File: src/rtl/data_read_mux.sv
// data_read_mux: region-decoded read-return mux with wait, timeout and unmapped-error handling.
// Define DATAMUX_PARITY_EN to add a registered per-byte parity output (DataParity).
module data_read_mux #(
  parameter int DATA_W = 256,
  parameter int ADDR_W = 16,
  parameter int SEL_W = 4,
  parameter int NUM_SRC = 6,
  parameter logic [NUM_SRC-1:0] SRC_MAP = 6'b111101,
  parameter int TIMEOUT = 15
) (
  input  logic                      Clk,
  input  logic                      nReset,
  input  logic                      nRead,
  input  logic [ADDR_W-1:0]         address,
  input  logic [NUM_SRC*DATA_W-1:0] SrcDataIn,
  input  logic [NUM_SRC-1:0]        SrcValid,
  output logic [DATA_W-1:0]         DataMuxOut,
  output logic                      DataValid,
  output logic                      Busy,
  output logic                      ErrUnmapped,
  output logic                      ErrTimeout
`ifdef DATAMUX_PARITY_EN
  , output logic [DATA_W/8-1:0]     DataParity
`endif
);
  localparam int NSEL = 2**SEL_W;
  typedef enum logic {S_IDLE, S_WAIT} state_t;
  state_t r_state, w_state_nx;
  logic [SEL_W-1:0] r_sel, w_sel_nx, w_sel;
  logic [7:0] r_timer, w_timer_nx;
  logic [DATA_W-1:0] r_data, w_data_nx;
  logic r_valid, w_valid_nx, r_err_unm, w_err_unm_nx, r_err_to, w_err_to_nx;
  logic [DATA_W-1:0] w_ch [NSEL];
  logic [NSEL-1:0] w_vld, w_map;
  logic w_unused;
  // Channels beyond NUM_SRC are padded so any select value indexes safely.
  for (genvar g = 0; g < NSEL; g++) begin : g_ch
    if (g < NUM_SRC) begin : g_live
      assign w_ch[g] = SrcDataIn[g*DATA_W +: DATA_W];
    end else begin : g_pad
      assign w_ch[g] = '0;
    end
  end
  assign w_vld = NSEL'(SrcValid);
  assign w_map = NSEL'(SRC_MAP);
  assign w_sel = address[ADDR_W-1 -: SEL_W];
  assign w_unused = ^address[ADDR_W-SEL_W-1:0];
  always_comb begin
    w_state_nx = r_state;
    w_sel_nx = r_sel;
    w_timer_nx = r_timer;
    w_data_nx = r_data;
    w_valid_nx = 1'b0;
    w_err_unm_nx = 1'b0;
    w_err_to_nx = 1'b0;
    if (r_state == S_IDLE) begin
      if (!nRead) begin
        if (w_map[w_sel]) begin
          w_state_nx = S_WAIT;
          w_sel_nx = w_sel;
          w_timer_nx = '0;
        end else begin
          w_err_unm_nx = 1'b1;
        end
      end
    end else if (w_vld[r_sel]) begin
      w_data_nx = w_ch[r_sel];
      w_valid_nx = 1'b1;
      w_state_nx = S_IDLE;
    end else if (r_timer == 8'(TIMEOUT-1)) begin
      w_err_to_nx = 1'b1;
      w_state_nx = S_IDLE;
    end else begin
      w_timer_nx = r_timer + 8'd1;
    end
  end
`ifdef DATAMUX_PARITY_EN
  logic [DATA_W/8-1:0] r_par, w_par;
  always_comb begin
    w_par = '0;
    for (int k = 0; k < DATA_W/8; k++) w_par[k] = ^w_ch[r_sel][8*k +: 8];
  end
  always_ff @(posedge Clk or negedge nReset) begin
    if (!nReset) r_par <= '0;
    else if (w_valid_nx) r_par <= w_par;
  end
  assign DataParity = r_par;
`endif
  always_ff @(posedge Clk or negedge nReset) begin
    if (!nReset) begin
      r_state <= S_IDLE;
      r_sel <= '0;
      r_timer <= '0;
      r_data <= '0;
      r_valid <= 1'b0;
      r_err_unm <= 1'b0;
      r_err_to <= 1'b0;
    end else begin
      r_state <= w_state_nx;
      r_sel <= w_sel_nx;
      r_timer <= w_timer_nx;
      r_data <= w_data_nx;
      r_valid <= w_valid_nx;
      r_err_unm <= w_err_unm_nx;
      r_err_to <= w_err_to_nx;
    end
  end
  assign DataMuxOut = r_data;
  assign DataValid = r_valid;
  assign Busy = (r_state == S_WAIT);
  assign ErrUnmapped = r_err_unm;
  assign ErrTimeout = r_err_to;
endmodule

File: config.mk
export PLATFORM = asap7
export DESIGN_NAME = data_read_mux
export DESIGN_NICKNAME = d
export VERILOG_FILES = /design/src/rtl/data_read_mux.sv
export SDC_FILE = /design/constraint.sdc
export NUM_CORES = 1
export LEC_CHECK = 0
export BUFFER_PORTS_ARGS = -buffer_cell BUFx2_ASAP7_75t_R
export CAP_MARGIN = 5
export CORE_AREA = 1 1 61.5 61.7
export CORNER = TC
export DETAILED_ROUTE_END_ITERATION = 8
export DIE_AREA = 0 0 62.5 62.7
export GPL_TIMING_DRIVEN = 0
export SYNTH_ARGS = -nofsm -noshare
export SYNTH_HDL_FRONTEND = slang
export SYNTH_SLANG_ARGS = --single-unit
File: constraint.sdc
# times in ps, capacitances in fF
create_clock -name Clk -period 470 [get_ports Clk]
set_clock_uncertainty 15 [all_clocks]
set_input_delay 23.5 -clock Clk [delete_from_list [all_inputs] [get_ports Clk]]
set_output_delay 23.5 -clock Clk [all_outputs]
set_load 5 [all_outputs]
==> results.tsv, run 1 <==
metric	value	unit
Fmax achieved	2210	MHz
cell count after synthesis	3506	
Root Buffer	BUFx16f	
fin crit period	453	ps
Worst VDD drop	4750	uV
TritonCTS clock tree	built	
# DRC	0	
Initial Utilization	10.8	%
Final Core Density	18.3	%
LEAKAGE	561	nW
layout overhead on the synthesized area	68.7	%
die height	62.7	um
Worst setup EP type	register	
DP Cell Count	6263	
largest net degree at the start of global routing	71	
# diodes	0	
pwr dens	14200	nW/um^2
vias in the first global route	47000	
antenna viol nets, final	0	
commonest cells after routing, fill and taps aside	BUFx2, AO21x1, AND2x2, OA21x2	
area of the core	3650	sq um
DR iter-0 viols	1150	
crit-path max cell delay	76	ps
# IOs	1821	
Synth Register Bits	272	
Unique masters post-synth	30	
layout cell share with drive strength beyond 1	72.8	%
CP cell instances	INVx2 > BUFx4f > BUFx2 > BUFx2 > AO21x1 > OA21x2 > AO221x1 > BUFx2 > OA21x2	
Worst-Skew Late Latency	103	ps
fin cells	7577	
Final Hold Fails	0	
Critical Path RT	522	ps
crit path max fanout	10	
slack of the critical path	16.5	ps
CTS Buf Count	22	
total power	9.51	mW
Finished Cell Area	668	sq um
Crit path top cell by count	BUFx2	
CTS max path bufs	3	
placed cell area	561	sq um
drt first pass iters	5	
I/O Buffers	1808	
setup TNS	0	ps
synth top area cells	DFFASRHQNx1, AO21x1, AND2x2	
slew at the pin with the worst max-slew slack	308	ps
# setup viols final	0	
Startpoint Class	register	
full die area	3920	sq um
drt total wl	34.8	mm
first-pass GRT wire length	42.9	mm
slowest library cell on the worst path	DFFASRHQNx1	
most common cell after layout, fill and taps aside	BUFx2	
Reg clk slew, reported paths	19	ps
site row count	224	
largest area contributor in the netlist	DFFASRHQNx1	
GRT overflow	0	
Max-Cap Viols	0	
WL per Instance	4.59	um
status	finished clean	
Die W	62.5	um
syn_area_per_cell	0.113	sq um
Setup WS pre-CTS	-69.4	ps
CTS H-tree depth	1	
Reg2Reg Setup Slack	17	ps
Min Hold Slack	6.20	ps
Yosys warnings	1	
relative slew slack	3.61	%
clk sink count	272	
Final nets	8448	
CP Class	reg2reg	
Slew Viols, Final	0	
GRT Util Overall	10.1	%
vias after detailed routing	52800	
CP arrival	506	ps
Final Wtd Congestion	0.679	
Mapped Area	396	sq um
Hold Crit Class	in2reg	
sequential area share after synthesis	26.0	%
Vias/cell	6.97	
top cell type's share of synthesized area	26.0	%
period utilization	96.5	%
DP Wirelength	30.3	mm
## layout make-up
cell class,instances,area (sq um)
Clock inverter,11,1.98
Clock buffer,29,10.5
Inverter,271,11.9
Buffer,340,29.3
Multi-Input combinational cell,2621,253
Tap cell,674,19.7
Fill cell,15400,2990
Tie cell,272,11.9
Sequential cell,272,103
Timing Repair Buffer,3087,227
## Yosys cell counts
cell type,count
INVx1,269
AO21x2,1
NOR3x1,1
AND4x1,3
AO21x1,778
NOR2x1,8
INVx2,1
OAI22x1,4
OA21x2,516
BUFx2,272
OR3x1,4
AOI21x1,1
BUFx6f,26
AO221x1,256
AND2x2,776
BUFx3,18
NAND2x1,4
NAND3x1,1
TIEHIx1,1
AND3x1,3
AO31x2,1
OAI21x1,1
OR2x2,258
BUFx12f,2
DFFASRHQNx1,272
OR4x1,1
BUFx4f,23
AOI22x1,1
OA211x2,3
INVx3,1
## state kept, by name, summed over array words and instances, names as in the netlist
register	count
ErrUnmapped	1
r_timer	8
DataMuxOut	256
ErrTimeout	1
DataValid	1
Busy	1
r_sel	4
## path summary, 6_finish.rpt
kind	endpoint	from	cells after the start
setup / recovery	DataMuxOut[133]	r_sel[1]	9
hold / removal	DataMuxOut[115]	SrcDataIn[1139]	5
setup reg to reg	DataMuxOut[133]	r_sel[1]	9
hold reg to reg	r_timer[4]	r_timer[4]	1
max in group asynchronous	r_timer[4]	nReset	9
min in group asynchronous	DataMuxOut[115]	nReset	7
## layer usage
| layer | wire [um] | track usage [%] | up-vias |
|---|---|---|---|
| M1 | - | - | 18500 |
| M2 | 10800 | 18.9 | 27500 |
| M3 | 14700 | 18.6 | 5418 |
| M4 | 6150 | 7.55 | 1351 |
| M5 | 2970 | 5.13 | 36 |
| M6 | 106 | 0.264 | 18 |
| M7 | 4 | 0 | - |
## report_power, final
part / switching (mW) / internal (mW)
Clock: 0.343 / 0.519
Combinational: 3.81 / 3.51
Sequential: 0.103 / 1.23
## kinds of logic after synthesis
family / after synthesis / share of synthesized area (%)
buffers and inverters: 612 / 10.2
AOI/OAI and AO/OA: 1562 / 40.3
DFF: 272 / 26.0
and+or+nand+nor: 1059 / 23.4
other: 1 / 0.0110
## timing repair
item                                   4_1_cts  5_1_grt
endpoints found under the hold margin      411        4
setup endpoints to repair                  240       42
pin swaps                                    1        0
gates resized for setup                     46        7
gates cloned                                 1        0
hold buffers                              1262        4
setup buffers                                4        3
## worst max-delay path: cells and delay by family, from the launching register on
| family | cells | cell delay, ps |
|---|---|---|
| buffers and inverters | 5 | 196 |
| AOI/OAI and AO/OA | 4 | 96 |
| DFF | 1 | 76 |
(Power assumes the default switching activity.)
==> run 2, diff against run 1 <==
--- a/config.mk
+++ b/config.mk
@@ -6,5 +6,5 @@
 export NUM_CORES = 1
 export LEC_CHECK = 0
-export BUFFER_PORTS_ARGS = -buffer_cell BUFx2_ASAP7_75t_R
+export BUFFER_PORTS_ARGS = -buffer_cell BUFx4_ASAP7_75t_R
 export CAP_MARGIN = 5
 export CORE_AREA = 1 1 61.5 61.7
==> constraint.sdc (replaced) <==
# times in ps, capacitances in fF
create_clock -name Clk -period 470 [get_ports Clk]
set_clock_uncertainty 15 [all_clocks]
set_input_delay 94 -clock Clk [delete_from_list [all_inputs] [get_ports Clk]]
set_output_delay 94 -clock Clk [all_outputs]
set_load 5 [all_outputs]
==> run 2 against run 1 <==
Net effect: critical endpoint is now DataMuxOut[181]; wire length decreased by 1.7%; worst hold slack improved by 15 ps; first-iteration DRC count fell by 4.7%; the run now ends with slew limit, setup timing unresolved; global-route usage decreased by 0.17 points; register-to-register slack got worse by 18 ps; sequential power about the same.
==> results.tsv, run 2 (synthesis results as in run 1) <==
metric	value	unit
status	finished with violations	
failing checks	slew limit, setup timing	
relative slew slack	-5.70	%
drt first pass iters	7	
area of the core	3650	sq um
fin crit period	471	ps
TritonCTS clock tree	built	
Worst-Skew Late Latency	95	ps
die height	62.7	um
first-pass GRT wire length	41.5	mm
Hold Crit Class	in2reg	
M3 Track Usage GR	18.1	%
DP Wirelength	30.5	mm
Final Core Density	17.1	%
Final nets	7178	
fill count	15300	
routed wl M4	5.64	mm
Fmax achieved	2120	MHz
grt peak-use layer	M2	
vias in the first global route	40400	
RR Endpoint	DataMuxOut[181]	
full die area	3920	sq um
drt total wl	34.2	mm
antenna viol nets, final	0	
fin cells	6306	
worst-case reg-to-reg path depth	9	
Vias/cell	7.37	
footprint of the multi-input gates	253	sq um
Final Hold Fails	0	
total power	9.14	mW
CP cell instances	BUFx4f > BUFx4f > BUFx3 > BUFx2 > AND2x2 > AO21x1 > OA21x2 > AO221x1 > OA21x2	
Setup WS pre-CTS	-65.6	ps
most common cell after layout, fill and taps aside	BUFx4	
Worst Setup EP	DataMuxOut[181]	
Root Buffer	BUFx16f	
r2r startpoint	r_sel[1]	
RSZ-0062 raised after global routing	false	
Startpoint Class	register	
I/O Buffers	1808	
CTS Buf Count	21	
Die W	62.5	um
pwr dens	14600	nW/um^2
M3 wire length	14.4	mm
max reg flops	256	
slack of the critical path	-1.35	ps
DP Cell Count	6262	
M2 WL	11.2	mm
largest net degree at the start of global routing	73	
slew at the pin with the worst max-slew slack	338	ps
layout overhead on the synthesized area	58.2	%
# IOs	1821	
Final Wtd Congestion	0.674	
site row count	224	
Worst setup EP type	register	
clk sink count	272	
# DRC	0	
LEAKAGE	554	nW
layout cell share with drive strength beyond 1	66.7	%
CTS max path bufs	3	
Reg2Reg Setup Slack	-1	ps
CP Class	reg2reg	
GR Util M4	7.39	%
CP arrival	531	ps
slowest library cell on the worst path	DFFASRHQNx1	
CTS H-tree depth	1	
Slew Viols, Final	11	
# setup viols final	4	
GRT Util Overall	9.98	%
Min Hold Slack	21.7	ps
Global Route M2 Usage	19.0	%
Initial Utilization	10.8	%
crit path max fanout	10	
DR iter-0 viols	1096	
Critical Path Start	r_sel[1]	
Critical Path RT	529	ps
vias after detailed routing	46500	
WL per Instance	5.43	um
Max-Cap Viols	0	
Reg clk slew, reported paths	25	ps
Register Area	103	sq um
commonest cells after routing, fill and taps aside	BUFx4, AO21x1, AND2x2, OA21x2	
Worst VDD drop	4190	uV
period utilization	100	%
crit-path max cell delay	77	ps
# diodes	0	
GRT overflow	0	
[run 2: cell types whose count changed in the layout (fill, tap and decap cells not counted), moves of 3 or more]
cell | before | now
BUFx2 | 3328 | 266
BUFx24 | 25 | 21
BUFx4 | 0 | 1808
BUFx3 | 33 | 23
INVx8 | 4 | 1
BUFx4f | 25 | 29
BUFx6f | 34 | 27
[run 2: worst max-delay path: cells and delay by family (launching register included)]
family | cells | cell delay, ps
simple gates | 1 | 35
compound gates | 4 | 100
flops | 1 | 77
buf+inv | 4 | 180
[run 2: area by class of cell]
class                      instances  share of cell area [%]
multi-input combinational       2621                    40.3
timing repair buffer            1818                    29.8
sequential                       272                    16.5
buffer                           340                    4.59
tap                              674                    3.14
inverter                         271                    1.90
tie                              272                    1.90
clock buffer                      26                    1.55
clock inverter                    12                   0.384
[run 2: metal layers]
| metal | up-vias | part of all wire, % |
|---|---|---|
| M7 | - | 0.0029 |
| M5 | 46 | 8.5 |
| M4 | 1298 | 16 |
| M6 | 22 | 0.21 |
| M2 | 24600 | 33 |
| M3 | 4536 | 42 |
| M1 | 16000 | - |
[run 2: timing repair]
item	CTS	global route
hold buffers	6	0
setup endpoints to repair	214	67
endpoints found under the hold margin	72	0
pin swaps	0	1
cloned	0	0
setup buffers	0	1
gates resized for setup	16	9
[run 2: power by group]
group | switching [mW] | internal, mW
clock | 0.345 | 0.482
combinational | 3.64 | 3.34
sequential | 0.103 | 1.23
total | 4.09 | 5.05
[run 2: worst min path at each step]
stage / start / end / cells after the start
2_1_floorplan: r_timer[4] / r_timer[4] / 1
3_3_place_gp: r_timer[6] / r_timer[6] / 1
3_5_place_dp: r_timer[6] / r_timer[6] / 1
4_1_cts: nRead / ErrUnmapped / 3
5_1_grt: nRead / ErrUnmapped / 3
6_report: nRead / ErrUnmapped / 3
[run 2: per-stage QoR]
| stage | TNS, ps | cell area, sq um |
|---|---|---|
| 2_1_floorplan | 0 | 408 |
| 3_3_place_gp | -8304 | 612 |
| 3_5_place_dp | -5598 | 613 |
| 4_1_cts | 0 | 626 |
| 5_1_grt | 0 | 626 |
| 6_report | -3.90 | 626 |
==> run 3, diff against run 2 <==
BUFFER_PORTS_ARGS = default   (was -buffer_cell BUFx4_ASAP7_75t_R)
CAP_MARGIN = default   (was 5)
DONT_BUFFER_PORTS = 1   (was default)
clock period = 400 ps   (was 470 ps; I/O delays follow)
==> run 3 against run 2 <==
Net effect: the flow finishes with violations (setup timing); register-to-register slack worse by 19 ps; clock power up 18%; wire length is 1.3% lower; maximum frequency grew 12%; final area decreased by 21%; non-clock buffer count down 1305; critical path type unchanged.
==> results.tsv, run 3 (synthesis results as in run 1) <==
metric	value	unit
drt first pass iters	5	
full die area	3920	sq um
LEAKAGE	411	nW
# setup viols final	143	
Slew Viols, Final	0	
DP Wirelength	29.7	mm
largest net degree at the start of global routing	77	
Initial Utilization	10.8	%
footprint of the multi-input gates	253	sq um
CP arrival	485	ps
layout overhead on the synthesized area	24.7	%
Final Wtd Congestion	0.729	
CP cell instances	BUFx3 > BUFx12f > BUFx12f > BUFx6f > BUFx6f > AND2x2 > AO21x1 > OA21x2 > AO221x1 > OA21x2	
Hold Crit Class	in2reg	
drt total wl	33.8	mm
Vias/cell	8.30	
CTS Buf Count	22	
Final Hold Fails	0	
CTS H-tree depth	1	
commonest cells after routing, fill and taps aside	AND2x2, AO21x1, BUFx2, OA21x2	
fill count	14200	
routed wl M4	6.80	mm
vias in the first global route	35100	
Critical Path RT	465	ps
crit path max fanout	10	
layout cell share with drive strength beyond 1	57.4	%
antenna viol nets, final	0	
CP Class	reg2reg	
slack of the critical path	-19.9	ps
Min Hold Slack	20.5	ps
Register Area	103	sq um
vias after detailed routing	41500	
pwr dens	21000	nW/um^2
# IOs	1821	
Worst setup EP type	register	
failing checks	setup timing	
clk sink count	272	
GRT overflow	0	
Final Core Density	13.5	%
M2 WL	9.76	mm
Fmax achieved	2380	MHz
Buf+Inv Stages, Crit Path	5	
RSZ-0062 raised after global routing	true	
M3 wire length	13.8	mm
relative slew slack	3.01	%
TritonCTS clock tree	built	
fin crit period	420	ps
# diodes	0	
Die W	62.5	um
slew at the pin with the worst max-slew slack	310	ps
status	finished with violations	
cell family with most CP delay	buffers and inverters	
# DRC	0	
Max-Cap Viols	0	
most common cell after layout, fill and taps aside	AND2x2	
slowest library cell on the worst path	DFFASRHQNx1	
Startpoint Class	register	
Worst-Skew Late Latency	102	ps
Final nets	5874	
Worst VDD drop	6190	uV
CTS max path bufs	3	
crit-path max cell delay	75	ps
max reg flops	256	
site row count	224	
period utilization	105	%
area of the core	3650	sq um
I/O Buffers	0	
die height	62.7	um
Reg clk slew, reported paths	16	ps
Root Buffer	BUFx16f	
WL per Instance	6.75	um
DR iter-0 viols	1180	
first-pass GRT wire length	39.7	mm
GRT Util Overall	9.72	%
[run 3: cell types whose count changed in the layout (fill, tap and decap cells not counted), moves of 39 or more]
cell	before	now
BUFx12f	2	51
BUFx2	266	620
BUFx3	23	78
BUFx4	1808	4
BUFx6f	27	66
[run 3: per-layer routing]
| metal | global-route usage [%] | vias to the layer above |
|---|---|---|
| M5 | 5.57 | 52 |
| M6 | 0.337 | 10 |
| M4 | 8.89 | 1348 |
| M1 | - | 13400 |
| M2 | 16.9 | 21600 |
| M3 | 17.0 | 5192 |
| M7 | 0 | - |
[run 3: where the power goes]
part	internal [mW]	switching [mW]	total, mW
Sequential	1.45	0.124	1.57
Combinational	3.57	4.26	7.84
Clock	0.580	0.394	0.975
[run 3: worst paths after layout]
| path | start | cells after the start | end | slack, ps |
|---|---|---|---|---|
| min | SrcDataIn[1363] | 3 | DataMuxOut[83] | 20 |
| min reg2reg | r_timer[6] | 1 | r_timer[6] | 52 |
| max reg2reg | r_sel[1] | 10 | DataMuxOut[160] | -20 |
| max in group asynchronous | nReset | 5 | r_timer[0] | 87 |
| min in group asynchronous | nReset | 3 | DataMuxOut[115] | 28 |
| max | r_sel[1] | 10 | DataMuxOut[160] | -20 |
[run 3: tightest hold or removal path, cell delays in order]
cell     delay (ps)
AO21x1           21
AO221x1          25
OA21x2           16
[run 3: through the flow]
| stage | TNS (ps) | area [sq um] | setup slack (ps) | cells | power (mW) |
|---|---|---|---|---|---|
| floorplan | 0 | 408 | 68.7 | 3777 | 7.04 |
| global placement | -21044 | 428 | -117 | 4451 | 8.61 |
| detailed placement | -21412 | 429 | -121 | 4454 | 8.65 |
| CTS | -2674 | 481 | -26.9 | 4940 | 10.1 |
| global route | -3988 | 494 | -33.2 | 5000 | 10.7 |
| finish | -932 | 494 | -19.9 | 5000 | 10.4 |
[run 3: area by class of cell]
type / count / area share, %
tap: 674 / 3.98
clock inverter: 11 / 0.526
multi-input combinational: 2621 / 51.3
inverter: 271 / 2.43
tie: 272 / 2.41
timing repair buffer: 514 / 8.86
buffer: 339 / 7.62
sequential: 272 / 20.9
clock buffer: 26 / 2.01
[run 3: timing repair]
| action | CTS | global route |
|---|---|---|
| hold endpoints to repair | 348 | 0 |
| hold buffers | 426 | 0 |
| setup endpoints to repair | 257 | 248 |
| setup buffers | 16 | 46 |
| cloned | 7 | 15 |
| pin swaps | 3 | 4 |
